## src/rtl/ex_muldiv_unit_if.sv

```systemverilog
// Operand/result bundle between the EX stage and the iterative multiply/divide unit.
// The EX stage drives operands and control; the unit returns busy/done and the HI/LO registers.
interface ex_muldiv_unit_if #(
    parameter int DATA_W = 32
);
    logic              start;
    logic [2:0]        op;
    logic [DATA_W-1:0] a;
    logic [DATA_W-1:0] b;
    logic              flush;
    logic              busy;
    logic              done;
    logic [DATA_W-1:0] hi;
    logic [DATA_W-1:0] lo;

    modport master (
        output start, op, a, b, flush,
        input  busy, done, hi, lo
    );

    modport slave (
        input  start, op, a, b, flush,
        output busy, done, hi, lo
    );
endinterface

```

## src/rtl/ex_muldiv_unit.sv

```systemverilog
// Iterative MULT/MULTU/DIV/DIVU unit owning HI/LO: 32 shift-add or restoring-divide
// iterations on magnitudes, then a single sign fix-up cycle that writes HI/LO.
module ex_muldiv_unit #(
    parameter int DATA_W = 32,
    parameter int CNT_W  = 6
) (
    input  logic            clk,
    input  logic            rst_n,
    ex_muldiv_unit_if.slave mdu
);
    typedef enum logic [1:0] {S_IDLE, S_CALC, S_FIX} state_t;

    state_t              state_q, state_d;
    logic [CNT_W-1:0]    cnt_q, cnt_d;
    logic [2*DATA_W-1:0] acc_q, acc_d;
    logic [DATA_W-1:0]   rem_q, rem_d;
    logic [DATA_W-1:0]   opnd_q, opnd_d;
    logic [DATA_W-1:0]   hi_q, hi_d;
    logic [DATA_W-1:0]   lo_q, lo_d;
    logic                is_div_q, is_div_d;
    logic                neg_res_q, neg_res_d;
    logic                neg_rem_q, neg_rem_d;
    logic                div0_q, div0_d;
    logic                done_q, done_d;

    logic                op_signed;
    logic [DATA_W-1:0]   mag_a, mag_b;
    logic [DATA_W:0]     mul_sum;
    logic [DATA_W:0]     div_shift;
    logic [DATA_W-1:0]   div_sub;
    logic                div_ge;

    assign op_signed = ~mdu.op[0];
    assign mag_a     = (op_signed && mdu.a[DATA_W-1]) ? -mdu.a : mdu.a;
    assign mag_b     = (op_signed && mdu.b[DATA_W-1]) ? -mdu.b : mdu.b;

    // Multiply: acc holds {partial product, remaining multiplier bits}, shifted right each step.
    assign mul_sum   = {1'b0, acc_q[2*DATA_W-1:DATA_W]} + (acc_q[0] ? {1'b0, opnd_q} : '0);

    // Divide: acc[DATA_W-1:0] holds dividend bits feeding in MSB-first and collects the quotient.
    assign div_shift = {rem_q, acc_q[DATA_W-1]};
    assign div_ge    = div_shift >= {1'b0, opnd_q};
    assign div_sub   = div_shift[DATA_W-1:0] - opnd_q;

    always_comb begin
        state_d   = state_q;
        cnt_d     = cnt_q;
        acc_d     = acc_q;
        rem_d     = rem_q;
        opnd_d    = opnd_q;
        hi_d      = hi_q;
        lo_d      = lo_q;
        is_div_d  = is_div_q;
        neg_res_d = neg_res_q;
        neg_rem_d = neg_rem_q;
        div0_d    = div0_q;
        done_d    = 1'b0;

        case (state_q)
            S_IDLE: begin
                if (mdu.start && !mdu.flush) begin
                    case (mdu.op)
                        3'b000, 3'b001, 3'b010, 3'b011: begin
                            is_div_d  = mdu.op[1];
                            neg_res_d = op_signed & (mdu.a[DATA_W-1] ^ mdu.b[DATA_W-1]);
                            neg_rem_d = op_signed & mdu.a[DATA_W-1];
                            div0_d    = mdu.op[1] && (mdu.b == '0);
                            acc_d     = {{DATA_W{1'b0}}, (mdu.op[1] ? mag_a : mag_b)};
                            opnd_d    = mdu.op[1] ? mag_b : mag_a;
                            rem_d     = '0;
                            cnt_d     = '0;
                            state_d   = S_CALC;
                        end
                        3'b100:  hi_d = mdu.a;
                        3'b101:  lo_d = mdu.a;
                        default: ;
                    endcase
                end
            end
            S_CALC: begin
                if (mdu.flush) begin
                    state_d = S_IDLE;
                end else begin
                    if (is_div_q) begin
                        rem_d                = div_ge ? div_sub : div_shift[DATA_W-1:0];
                        acc_d[DATA_W-1:0]    = {acc_q[DATA_W-2:0], div_ge};
                    end else begin
                        acc_d                = {mul_sum, acc_q[DATA_W-1:1]};
                    end
                    cnt_d = cnt_q + 1'b1;
                    if (cnt_q == CNT_W'(DATA_W - 1)) begin
                        state_d = S_FIX;
                    end
                end
            end
            S_FIX: begin
                state_d = S_IDLE;
                // A flush arriving in the fix-up cycle still cancels the write-back.
                if (!mdu.flush) begin
                    done_d = 1'b1;
                    if (is_div_q) begin
                        // Divide by zero leaves quotient all-ones and remainder equal to a.
                        lo_d = div0_q ? '1 : (neg_res_q ? -acc_q[DATA_W-1:0] : acc_q[DATA_W-1:0]);
                        hi_d = neg_rem_q ? -rem_q : rem_q;
                    end else begin
                        {hi_d, lo_d} = neg_res_q ? -acc_q : acc_q;
                    end
                end
            end
            default: state_d = S_IDLE;
        endcase
    end

    always_ff @(posedge clk or negedge rst_n) begin
        if (!rst_n) begin
            state_q   <= S_IDLE;
            cnt_q     <= '0;
            acc_q     <= '0;
            rem_q     <= '0;
            opnd_q    <= '0;
            hi_q      <= '0;
            lo_q      <= '0;
            is_div_q  <= 1'b0;
            neg_res_q <= 1'b0;
            neg_rem_q <= 1'b0;
            div0_q    <= 1'b0;
            done_q    <= 1'b0;
        end else begin
            state_q   <= state_d;
            cnt_q     <= cnt_d;
            acc_q     <= acc_d;
            rem_q     <= rem_d;
            opnd_q    <= opnd_d;
            hi_q      <= hi_d;
            lo_q      <= lo_d;
            is_div_q  <= is_div_d;
            neg_res_q <= neg_res_d;
            neg_rem_q <= neg_rem_d;
            div0_q    <= div0_d;
            done_q    <= done_d;
        end
    end

    assign mdu.busy = (state_q != S_IDLE);
    assign mdu.done = done_q;
    assign mdu.hi   = hi_q;
    assign mdu.lo   = lo_q;
endmodule

```

## src/flat_wrapper.sv

```systemverilog
// flat-port wrapper written by rule: the top's interface ports become plain ports
module ex_muldiv_unit_flat 
#(
    parameter int DATA_W = 32,
    parameter int CNT_W  = 6
)
  (clk, rst_n, mdu_start, mdu_op, mdu_a, mdu_b, mdu_flush, mdu_busy, mdu_done, mdu_hi, mdu_lo);
  ex_muldiv_unit_if #(.DATA_W(DATA_W)) mdu_i ();
  input  logic clk;
  input  logic rst_n;
  input wire logic [$bits(mdu_i.start)-1:0] mdu_start;
  input wire logic [$bits(mdu_i.op)-1:0] mdu_op;
  input wire logic [$bits(mdu_i.a)-1:0] mdu_a;
  input wire logic [$bits(mdu_i.b)-1:0] mdu_b;
  input wire logic [$bits(mdu_i.flush)-1:0] mdu_flush;
  output wire logic [$bits(mdu_i.busy)-1:0] mdu_busy;
  output wire logic [$bits(mdu_i.done)-1:0] mdu_done;
  output wire logic [$bits(mdu_i.hi)-1:0] mdu_hi;
  output wire logic [$bits(mdu_i.lo)-1:0] mdu_lo;
  assign mdu_i.start = mdu_start;
  assign mdu_i.op = mdu_op;
  assign mdu_i.a = mdu_a;
  assign mdu_i.b = mdu_b;
  assign mdu_i.flush = mdu_flush;
  assign mdu_busy = mdu_i.busy;
  assign mdu_done = mdu_i.done;
  assign mdu_hi = mdu_i.hi;
  assign mdu_lo = mdu_i.lo;
  ex_muldiv_unit #(.DATA_W(DATA_W), .CNT_W(CNT_W)) u_core (.clk(clk), .rst_n(rst_n), .mdu(mdu_i));
endmodule
```

## config.mk

```make
export PLATFORM = asap7
export DESIGN_NAME = ex_muldiv_unit_flat
export DESIGN_NICKNAME = d
export VERILOG_FILES = /design/src/rtl/ex_muldiv_unit_if.sv /design/src/rtl/ex_muldiv_unit.sv /design/src/flat_wrapper.sv
export SDC_FILE = /design/constraint.sdc
export NUM_CORES = 1
export LEC_CHECK = 0
export ABC_AREA = 1
export BUFFER_PORTS_ARGS = -buffer_cell BUFx4_ASAP7_75t_R
export CAP_MARGIN = 5
export CORE_MARGIN = 0.5
export CORE_UTILIZATION = 44
export CORNER = WC
export DETAILED_ROUTE_END_ITERATION = 8
export PLACE_DENSITY = 0.74
export SYNTH_ARGS = -nofsm -noshare
export SYNTH_HDL_FRONTEND = slang
export SYNTH_SLANG_ARGS = --single-unit
```

## constraint.sdc

```tcl
# times in ps, capacitances in fF
create_clock -name clk -period 590 [get_ports clk]
set_input_delay 59 -clock clk [delete_from_list [all_inputs] [get_ports clk]]
set_output_delay 59 -clock clk [all_outputs]
set_load 1 [all_outputs]
```

# Word level (Yosys, flattened, before mapping)
# Cells that the tools add are included.
[word_totals]
register_bits = 205
in_bits = 71
output_inout_bits = 66
word_cells = 104
[op_classes]
addsub = 8
n_lt_le_gt_ge = 1
eq_ne = 17
n_mux = 42
n_bitwise = 4
reduce_logical = 19
[op_table]
columns = ["cell", "n"]
rows = [
  ["two-way mux 32 bit", 23],
  ["two-way mux 64 bit", 4],
  ["case mux 32 bit (2 select lines)", 3],
  ["negation 32 bit", 4],
  ["case mux 64 bit (2 select lines)", 1],
  ["negation 64 bit", 1],
  ["adder 32 x 33 -> 33 bit", 1],
  [">= comparator 33 x 32 -> 1 bit", 1],
  ["zero test 32 bit", 1],
  ["subtractor 32 bit", 1],
  ["two-way mux 6 bit", 3],
  ["!= test 2 bit, second input constant", 6],
  ["case mux 6 bit (2 select lines)", 1],
  ["AND reduction 4 bit", 3],
  ["AND reduction 5 bit", 2],
  ["two-way mux 2 bit", 4],
  ["adder 6 x 1 -> 6 bit, second input constant", 1],
  ["equality test 3 x 2 -> 1 bit, second input constant", 2],
  ["equality test 3 bit, second input constant", 2],
  ["equality test 6 x 5 -> 1 bit, second input constant", 1],
  ["AND reduction 3 bit", 2],
  ["nonzero test 2 bit", 3],
  ["logical AND 1 bit", 4],
  ["!= test 2 x 1 -> 1 bit, second input constant", 2],
  ["other kinds (13)", 15],
]

# Longest topological paths before layout
# Gate-level depths: netlist of the first run.
[depth]
ltp_word = 7
ltp_mapped = 15

# Least setup slack after synthesis of the first run
# Ideal clock, no wire load.
[synth_timing]
path_type = "register -> register"
startpoint = "register u_core.acc_q[0]"
endpoint = "register u_core.acc_q[49]"
setup_ps = 36.9
arrival_time_ps = 582.7
t_required_ps = 553.1
path_slack_ps = -29.5
stages_incl_launch_ff = 15
period_less_slack_ps = 619.5
path_cell_list = "DFFASRHQNx1 -> INVx4 -> BUFx6f -> BUFx6f -> AND3x1 -> INVx1 -> FAx1 -> INVx1 -> OR3x1 -> AOI21x1 -> NAND2x1 -> NAND2x1 -> AOI21x1 -> AND2x2 -> OAI21x1"
[synth_between]
elab_chain_len = 5
[synth_lines]
columns = ["element", "line_no", "source"]
rows = [
  ["start, declared", "ex_muldiv_unit.sv:15", "logic [2*DATA_W-1:0] acc_q, acc_d;"],
  ["start signal, assigned", "ex_muldiv_unit.sv:118", "acc_q <= '0;"],
  ["start signal, assigned", "ex_muldiv_unit.sv:131", "acc_q <= acc_d;"],
  ["two-way mux 32 bit", "ex_muldiv_unit.sv:38", "assign mul_sum = {1'b0, acc_q[2*DATA_W-1:DATA_W]} + (acc_q[0] ? {1'b0, opnd_q} : '0);"],
  ["adder 32 x 33 -> 33 bit", "ex_muldiv_unit.sv:38", ""],
  ["two-way mux 32 bit", "ex_muldiv_unit.sv:84", "if (is_div_q) begin"],
  ["two-way mux 64 bit", "ex_muldiv_unit.sv:81", "if (mdu.flush) begin"],
  ["case mux 64 bit (2 select lines)", "ex_muldiv_unit.sv:59", "case (state_q)"],
]
# Every way passes these cells. The select of a mux whose other input is x is not followed.
# A chain may end at the register's enable or synchronous reset.

# Worst setup path after layout of the first run
[layout_timing]
startpoint = "register u_core.opnd_q[9]"
endpoint = "register u_core.acc_q[0]"
[layout_between]
elab_chain_len = 4
[layout_lines]
columns = ["element", "line_no", "source"]
rows = [
  ["start, declared", "ex_muldiv_unit.sv:17", "logic [DATA_W-1:0] opnd_q, opnd_d;"],
  ["start signal, assigned", "ex_muldiv_unit.sv:133", "opnd_q <= opnd_d;"],
  [">= comparator 33 x 32 -> 1 bit", "ex_muldiv_unit.sv:42", "assign div_ge = div_shift >= {1'b0, opnd_q};"],
  ["two-way mux 32 bit", "ex_muldiv_unit.sv:84", ""],
  ["two-way mux 64 bit", "ex_muldiv_unit.sv:81", ""],
  ["case mux 64 bit (2 select lines)", "ex_muldiv_unit.sv:59", ""],
]
# Every way passes these cells. The select of a mux whose other input is x is not followed.

==> flow_metrics.py, run 1 <==
metrics = {
    "outcome": {
        "status": "finished, violations left",
        "violations": "negative setup slack",
    },
    "setup_path": {
        "path_class": "register to register",
        "startpoint_type": "register",
        "reg2reg_to": "u_core.acc_q[0]",
        "reg2reg_depth": 12,
        "rr_startpoint": "u_core.opnd_q[9]",
        "cp.required_ps": 678,
        "arrival_ps": 683,
        "r2r_slack_ps": -5,
        "cp_max_fo": 13,
        "endpoint_kind": "register",
    },
    "logic_synthesis": {
        "yosysTopAreaCellShare": 0.230,
        "netlist_top_cells_count": "INVx1, NOR2x1, NAND2x1, OAI21x1",
        "synth_area_sq_um": 337,
        "yosysWarnings": 1,
        "async_reset_ff_frac": 1.00,
        "yosysUniqueCellTypes": 50,
        "ys_ff_latch": 205,
        "seq_area_frac_synth": 0.230,
        "syn_inst": 2931,
        "synthTopCellsByArea": "DFFASRHQNx1, OAI21x1, NOR2x1, NAND2x1, AOI21x1",
        "yosysMostFrequentCell": "INVx1",
        "ys_dominant_reg_cell": "DFFASRHQNx1",
        "synth_largest_area_cell": "DFFASRHQNx1",
        "syn_area_per_cell_sq_um": 0.115,
    },
    "layout": {
        "fin_cells": 3662,
        "antenna_cells": 0,
        "syn_to_final_growth_pct": 13.6,
        "nets": 3470,
        "fin_area_sq_um": 383,
        "drive_gt1_frac": 0.299,
    },
    "floorplan": {
        "io_pins": 137,
        "initial_core_util": 0.444,
        "dieWidth_microns": 28.7,
        "coreArea_sq_um": 760,
        "die_h_microns": 28.7,
        "dieArea_sq_um": 823,
        "row_count": 102,
    },
    "flow_run": {
        "maxCapViolCount": 0,
    },
    "route": {
        "drc": 0,
        "routedWlPerCell_microns": 2.83,
        "vias_per_cell": 7.85,
        "wl_m4_microns": 2030,
        "route.m3.wl_microns": 4780,
        "drt-m2-wl_microns": 3320,
        "firstDrtPassIters": 4,
        "ant_nets": 0,
        "drt_wl_total_microns": 10400,
        "drt_iter0_markers": 672,
        "dr_total_vias": 28700,
    },
    "clock_network": {
        "cts_tree": "done",
        "cts_buffer_depth": 3,
        "clock-sinks": 205,
        "clock_latency_ps": 127,
        "cts-root-buf": "BUFx8",
        "cts_made_buffers": 15,
        "cts.clk_slew.worst_paths_ps": 25,
        "htreeDepth": 1,
    },
    "placement": {
        "io_buffers": 136,
        "placed_cells": 3599,
        "gp_congestion": 0.672,
        "dp_hpwl_microns": 8690,
        "placed_area_sq_um": 373,
    },
    "global_routing": {
        "overflow": 0,
        "gr-usage-all-layers": 0.148,
        "grt_max_degree": 73,
        "grt_pass1_vias": 24500,
        "grt_first_pass_wirelength_microns": 14800,
    },
    "timing": {
        "fmax_mhz": 1680,
        "drv_slew": 0,
        "tightest_slew_ps": 254,
        "finalHoldViolations": 0,
        "rsz0062_at_grt": "yes",
        "min_period_over_period": 1.01,
        "fin_ws_ps": -5.14,
        "finalClockSkew_ps": 14.0,
        "slew_headroom": 0.207,
        "min_period_ps": 595,
        "finalSetupViolations": 9,
    },
    "pwr": {
        "power.density_nw_per_um2": 4740,
        "p_total_mw": 1.81,
        "p_leak_nw": 4420,
        "vdd_ir_drop_max_mv": 2.29,
    },
    "worst_hold_path": {
        "min_path_type": "primary input to async pin",
    },
}
-- report_power, final --
group / switching [mW] / total [mW] / internal, mW
Combinational: 0.596 / 1.07 / 0.474
Clock: 0.135 / 0.280 / 0.144
Sequential: 0.0728 / 0.461 / 0.388
Total: 0.804 / 1.81 / 1.01
-- state kept, by name (all words and copies together) (netlist names) --
name and flops:
u_core.cnt_q 6, u_core.acc_q 64, u_core.neg_rem_q 1, u_core.rem_q 32, u_core.state_q 2, u_core.mdu.lo 32, u_core.is_div_q 1, u_core.div0_q 1
u_core.opnd_q 32, u_core.mdu.done 1, u_core.mdu.hi 32, u_core.neg_res_q 1
-- cell type report --
type,instances,area [sq um]
clock buffers,18,4.93
multi-input cells,2146,229
flip-flops and latches,205,77.7
well taps,256,7.46
fillers,4094,377
repair buffers,381,34.2
inverters,443,19.8
tie cells,205,8.97
clock inverters,8,0.889
-- through the flow --
step | setup slack (ps) | hold WS, ps | TNS (ps) | utilization
6_report | -5.14 | 0.375 | -15.6 | 0.504
5_1_grt | -8.49 | 3.17 | -64.2 | 0.504
4_1_cts | 0.120 | 4.36 | 0 | 0.500
3_5_place_dp | -12.2 | 82.9 | -55.1 | 0.491
3_3_place_gp | -5.32 | 83.6 | -18.8 | 0.491
2_1_floorplan | -3.42 | 30.8 | -3.42 | -
-- cells by family (layout without fill, tap and decap cells) --
| logic type | after synthesis | count (layout) | share of synthesized area |
|---|---|---|---|
| AND/OR/NAND/NOR | 1056 | 1056 | 0.295 |
| AO/OA/AOI/OAI | 958 | 958 | 0.320 |
| buffers and inverters | 579 | 850 | 0.0929 |
| flip-flops | 205 | 205 | 0.230 |
| XOR/XNOR | 115 | 115 | 0.0549 |
| adder cells (fa/ha/maj) | 17 | 17 | 0.00705 |
| other | 1 | 205 | 0.000130 |
-- routing by layer --
metal  vias to the layer above  track usage
M1                       10400            -
M2                       15500        0.344
M3                        2610        0.283
M4                         193       0.0782
M5                          16       0.0198
M6                           2      0.00177
M7                           -            0
-- worst max-delay path by stage --
stage	start	slack [ps]	end	cells past startpoint
floorplan	u_core.acc_q[0]	-3	u_core.acc_q[49]	14
global placement	u_core.acc_q[0]	-5	u_core.acc_q[57]	14
detailed placement	u_core.acc_q[0]	-12	u_core.acc_q[60]	13
CTS	u_core.opnd_q[0]	0.1	u_core.acc_q[49]	12
global route	u_core.opnd_q[23]	-8	u_core.acc_q[0]	13
finish	u_core.opnd_q[9]	-5	u_core.acc_q[0]	12
-- cell usage in the layout, fill, tap and decap left out, types with 21 or more instances in the layout --
| master | n |
|---|---|
| TIEHIx1 | 205 |
| BUFx2 | 199 |
| XNOR2x2 | 24 |
| BUFx6f | 21 |
| AO21x1 | 217 |
| OAI21x1 | 246 |
| OA22x2 | 25 |
| AND2x2 | 217 |
| OR3x1 | 26 |
| NAND3x1 | 31 |
| NAND2x1 | 267 |
| AND3x1 | 101 |
| AO221x1 | 36 |
| XOR2x2 | 87 |
| BUFx4 | 135 |
| OA21x2 | 163 |
| NOR3x1 | 26 |
| DFFASRHQNx1 | 205 |
| AND4x1 | 26 |
| NOR2x1 | 299 |
| INVx1 | 422 |
| AOI21x1 | 188 |
| AOI22x1 | 34 |
-- critical path, stage by stage, from the launching register on --
cell         delay [ps]
DFFASRHQNx1         128
INVx1                51
NOR2x1               30
AO21x1               43
AO21x1               43
AOI21x1              25
OAI21x1              30
OAI21x1              25
NAND2x2              45
BUFx12f              44
BUFx3                36
AOI21x1              21
OAI21x1              26
-- repair_timing --
action / CTS / global route
cloned: 0 / 1
setup endpoints to repair: 20 / 44
hold buffers: 10 / 0
endpoints found under the hold margin: 78 / 0
setup buffers: 2 / 24
pin swaps: 0 / 15
Note: power is estimated with default switching activity, not from simulation.
==> inputs of run 2 (changes only) <==
- RECOVER_POWER: unset -> 100
==> flow_metrics.py, run 2 (synthesis gave the netlist of run 1 again) <==
metrics = {
    "clock_network": {
        "cts_tree": "done",
        "clock-sinks": 205,
        "htreeDepth": 1,
        "cts_made_buffers": 15,
        "cts-root-buf": "BUFx8",
        "cts_buffer_depth": 3,
        "clock_latency_ps": 126,
        "cts.clk_slew.worst_paths_ps": 27,
    },
    "pwr": {
        "power.share.sequential": 0.254,
        "power.density_nw_per_um2": 4740,
        "sw_frac_of_total": 0.443,
        "p_total_mw": 1.81,
        "p_leak_nw": 4410,
        "power.internal_mw": 1.01,
        "power.switching_mw": 0.804,
        "p_comb_frac": 0.591,
        "clock_power_share": 0.154,
        "vdd_ir_drop_max_mv": 2.29,
    },
    "setup_path": {
        "cp_num_buf_inv": 3,
        "crit_path_top_delay_cell": "DFFASRHQNx1",
        "reg2reg_depth": 12,
        "crit_family": "compound AO/OA/AOI/OAI gates",
        "max_stage_delay_ps": 127,
        "arrival_ps": 676,
        "cp_max_fo": 9,
        "endpoint_kind": "register",
        "cp.depth": 12,
        "critPathMostFrequentCell": "OAI21x1",
        "path_cells": "INVx1 -> NOR2x1 -> AO21x1 -> AO21x1 -> AOI21x1 -> OAI21x1 -> OAI21x1 -> NAND2x2 -> BUFx6f -> BUFx4f -> OAI21x1 -> OAI21x1",
        "path_class": "register to register",
        "cp.required_ps": 676,
        "startpoint_type": "register",
    },
    "timing": {
        "rsz0062_at_grt": "yes",
        "min_period_over_period": 1.00,
        "slew_headroom": -0.665,
        "tightest_slew_ps": 533,
        "fin_tns_setup_ps": -0.413,
        "finalSetupViolations": 1,
        "fmax_mhz": 1690,
        "whs_ps": 10.1,
        "fin_ws_ps": -0.413,
        "min_period_ps": 590,
        "drv_slew": 175,
        "finalClockSkew_ps": 13.9,
        "finalHoldViolations": 0,
    },
    "outcome": {
        "status": "finished, violations left",
        "violations": "max-slew violations, negative setup slack",
    },
    "floorplan": {
        "die_h_microns": 28.7,
        "coreArea_sq_um": 760,
        "initial_core_util": 0.444,
        "io_pins": 137,
        "dieArea_sq_um": 823,
        "row_count": 102,
        "dieWidth_microns": 28.7,
    },
    "layout": {
        "top_register": "u_core.acc_q",
        "final_core_util": 0.503,
        "drive_gt1_frac": 0.299,
        "fin_area_sq_um": 382,
        "antenna_cells": 0,
        "final_common_cell": "INVx1",
        "final_cell_mix": "INVx1, NOR2x1, NAND2x1",
        "fin_cells": 3662,
        "syn_to_final_growth_pct": 13.4,
        "nets": 3470,
        "largest_register_ff_count": 64,
    },
    "placement": {
        "dp_hpwl_microns": 8690,
        "placed_cells": 3599,
        "post-place-ws_ps": -12.2,
        "placed_area_sq_um": 373,
        "io_buffers": 136,
        "gp_congestion": 0.672,
    },
    "global_routing": {
        "grt_pass1_vias": 24500,
        "overflow": 0,
        "grt_first_pass_wirelength_microns": 14800,
        "grt_max_degree": 73,
        "gr-usage-all-layers": 0.148,
    },
    "route": {
        "ant_nets": 0,
        "drt_iter0_markers": 674,
        "firstDrtPassIters": 4,
        "dr_total_vias": 28800,
        "drc": 0,
        "drt_wl_total_microns": 10400,
        "routedWlPerCell_microns": 2.83,
        "vias_per_cell": 7.87,
    },
    "worst_hold_path": {
        "min_path_type": "primary input to register",
        "holdPathStages": 3,
    },
    "flow_run": {
        "maxCapViolCount": 0,
    },
}
## run 2: cell count changes in the layout (fill, tap and decap cells not counted)
cell / before / now
BUFx6f: 21 / 18
BUFx3: 16 / 15
BUFx2: 199 / 207
AND2x2: 217 / 218
AND2x4: 10 / 9
BUFx5: 5 / 3
NOR2x2: 12 / 11
BUFx8: 7 / 5
NOR2x1: 299 / 300
## run 2: area by class of cell
class                   count  area (sq um)
clock inverters             8         0.889
tie cells                 205          8.97
well taps                 256          7.46
repair buffers            381          33.7
flip-flops and latches    205          77.7
multi-input cells        2146           229
clock buffers              18          4.93
inverters                 443          19.8
fillers                  4103           378
## run 2: layer usage
metal / share of wire / GRT usage / routed length (microns) / up-vias
M1: - / - / - / 10400
M2: 0.32 / 0.344 / 3370 / 15700
M3: 0.46 / 0.283 / 4780 / 2559
M4: 0.19 / 0.0782 / 2000 / 202
M5: 0.019 / 0.0198 / 197 / 14
M6: 0.0024 / 0.00177 / 25 / 2
M7: 0 / 0 / 0 / -
## run 2: timing repair
item / in CTS / in global routing
setup buffers: 2 / 24
cloned: 0 / 1
pin swaps: 0 / 15
endpoints found under the setup margin: 20 / 44
hold endpoints to repair: 78 / 0
hold buffers: 10 / 0
## run 2: path summary, 6_finish.rpt
kind	startpoint	slack, ps	endpoint
hold / removal	mdu_a[7]	10	u_core.mdu.lo[7]
max in group asynchronous	rst_n	338	u_core.acc_q[22]
hold reg to reg	u_core.mdu.hi[4]	82	u_core.mdu.hi[4]
setup reg to reg	u_core.opnd_q[9]	-0.4	u_core.rem_q[24]
setup / recovery	u_core.opnd_q[9]	-0.4	u_core.rem_q[24]
min in group asynchronous	rst_n	58	u_core.acc_q[3]
## run 2: worst reg2reg max path, stage delays in order (launching register included)
cell and delay [ps]:
DFFASRHQNx1 127, INVx1 50, NOR2x1 29, AO21x1 44
AO21x1 44, AOI21x1 25, OAI21x1 30, OAI21x1 25
NAND2x2 45, BUFx6f 43, BUFx4f 39, OAI21x1 23
OAI21x1 23
## run 2: power groups by stage
stage | Sequential (mW) | Clock [mW] | Combinational [mW]
3_3_place_gp | 0.466 | 0 | 1.03
5_1_grt | 0.465 | 0.289 | 1.11
3_5_place_dp | 0.467 | 0 | 1.03
2_1_floorplan | 0.461 | 0 | 0.779
6_report | 0.461 | 0.280 | 1.07
4_1_cts | 0.460 | 0.279 | 1.04
==> inputs of run 3 (changes only) <==
- CORE_UTILIZATION: 44 -> 55
- PLACE_DENSITY: 0.74 -> 0.87
==> flow_metrics.py, run 3 (synthesis gave the netlist of run 1 again) <==
metrics = {
    "layout": {
        "drive_gt1_frac": 0.293,
        "fin_area_sq_um": 378,
        "antenna_cells": 0,
        "nets": 3460,
        "largest_register_ff_count": 64,
        "syn_to_final_growth_pct": 12.2,
        "final_cell_mix": "INVx1, NOR2x1, NAND2x1",
        "top_register": "u_core.acc_q",
        "final_common_cell": "INVx1",
    },
    "timing": {
        "finalClockSkew_ps": 12.2,
        "tightest_slew_ps": 485,
        "drv_slew": 186,
        "finalHoldViolations": 0,
        "rsz0062_at_grt": "yes",
        "min_period_ps": 584,
        "slew_headroom": -0.516,
        "min_period_over_period": 0.990,
        "finalSetupViolations": 0,
        "fmax_mhz": 1710,
    },
    "route": {
        "drt_iter0_markers": 709,
        "routedWlPerCell_microns": 2.78,
        "drt_wl_total_microns": 9920,
        "vias_per_cell": 8.05,
        "firstDrtPassIters": 4,
        "dr_total_vias": 28800,
        "drc": 0,
        "ant_nets": 0,
    },
    "pwr": {
        "power.density_nw_per_um2": 4740,
        "power.internal_mw": 1.00,
        "clock_power_share": 0.150,
        "p_total_mw": 1.79,
        "sw_frac_of_total": 0.438,
        "p_leak_nw": 4360,
        "vdd_ir_drop_max_mv": 2.41,
        "p_comb_frac": 0.592,
        "power.switching_mw": 0.787,
        "power.share.sequential": 0.258,
    },
    "clock_network": {
        "cts_buffer_depth": 3,
        "cts_made_buffers": 15,
        "clock_latency_ps": 124,
        "cts.clk_slew.worst_paths_ps": 22,
        "cts-root-buf": "BUFx8",
        "htreeDepth": 1,
        "cts_tree": "done",
        "clock-sinks": 205,
    },
    "setup_path": {
        "critPathMostFrequentCell": "INVx1",
        "path_class": "register to register",
        "startpoint_type": "register",
        "endpoint_kind": "register",
        "cp.required_ps": 677,
        "cp_max_fo": 4,
        "crit_path_top_delay_cell": "DFFASRHQNx1",
        "max_stage_delay_ps": 101,
        "arrival_ps": 671,
        "path_cells": "INVx1 -> BUFx2 -> AND3x4 -> INVx1 -> NAND2x1 -> INVx1 -> NAND2x1 -> AO21x1 -> OAI21x1 -> AND3x1 -> NOR2x1 -> AND2x2 -> OAI21x1",
    },
    "placement": {
        "dp_hpwl_microns": 8240,
        "io_buffers": 136,
        "placed_area_sq_um": 370,
        "gp_congestion": 0.698,
    },
    "global_routing": {
        "grt_max_degree": 69,
        "overflow": 0,
        "grt_pass1_vias": 25000,
        "gr-usage-all-layers": 0.175,
        "grt_first_pass_wirelength_microns": 14400,
    },
    "floorplan": {
        "initial_core_util": 0.556,
        "io_pins": 137,
        "coreArea_sq_um": 606,
        "dieWidth_microns": 25.8,
        "dieArea_sq_um": 663,
        "row_count": 91,
        "die_h_microns": 25.8,
    },
    "outcome": {
        "violations": "max-slew violations",
        "status": "finished, violations left",
    },
    "flow_run": {
        "maxCapViolCount": 0,
    },
    "worst_hold_path": {
        "min_path_type": "primary input to register",
    },
}
run 3: metrics by stage:
stage               hold WS [ps]  utilization  setup TNS [ps]  std cells  worst slack, ps
detailed placement          84.1        0.610               0       3518             8.40
global placement            83.4        0.610               0       3518             15.2
CTS                         4.15        0.620               0       3546             3.91
global route                3.92        0.624           -36.5       3574            -11.1
floorplan                   30.8            -           -3.42       3135            -3.42
finish                      3.49        0.624               0       3574             6.10
run 3: critical path: cells and delay by family (launching register included):
| family | cells | cell delay (ps) |
|---|---|---|
| compound gates | 3 | 121 |
| flops | 1 | 101 |
| simple gates | 6 | 209 |
| buf+inv | 4 | 111 |
run 3: timing repair:
item | 4_1_cts | 5_1_grt
setup buffers | 0 | 28
hold buffers | 6 | 0
endpoints found under the hold margin | 60 | 0
endpoints found under the setup margin | 0 | 46
run 3: layout make-up:
type                       instances  area (sq um)
clock buffer                      20          5.21
tap                              182          5.31
timing repair buffer             371          32.4
tie                              205          8.97
clock inverter                     2         0.437
inverter                         443          19.8
fill                            3042           228
multi-input combinational       2146           229
sequential                       205          77.7
run 3: power groups by stage:
stage / registers, mW / clock network (mW) / logic (mW)
final: 0.463 / 0.270 / 1.06
after global routing: 0.466 / 0.278 / 1.09
after CTS: 0.459 / 0.267 / 1.03
after detailed placement: 0.465 / 0 / 1.02
after global placement: 0.463 / 0 / 1.01
after floorplan: 0.461 / 0 / 0.779
run 3: per-layer routing:
metal,vias to the layer above,global-route usage,routed length [microns]
M1,10400,-,-
M2,15100,0.405,2840
M3,3005,0.332,4540
M4,315,0.0897,2180
M5,12,0.0375,349
M6,0,0,12
M7,-,0,0
run 3: path summary, 6_finish.rpt:
check / slack, ps / startpoint / endpoint / depth (start not counted)
worst max-delay path: 6 / u_core.opnd_q[2] / u_core.acc_q[47] / 13
worst min-delay path: 3 / mdu_b[31] / u_core.div0_q / 3
worst max register to register: 6 / u_core.opnd_q[2] / u_core.acc_q[47] / 13
worst min register to register: 84 / u_core.mdu.lo[4] / u_core.mdu.lo[4] / 1
max in group asynchronous: 364 / rst_n / u_core.mdu.hi[10] / 3
min in group asynchronous: 43 / rst_n / u_core.acc_q[50] / 3
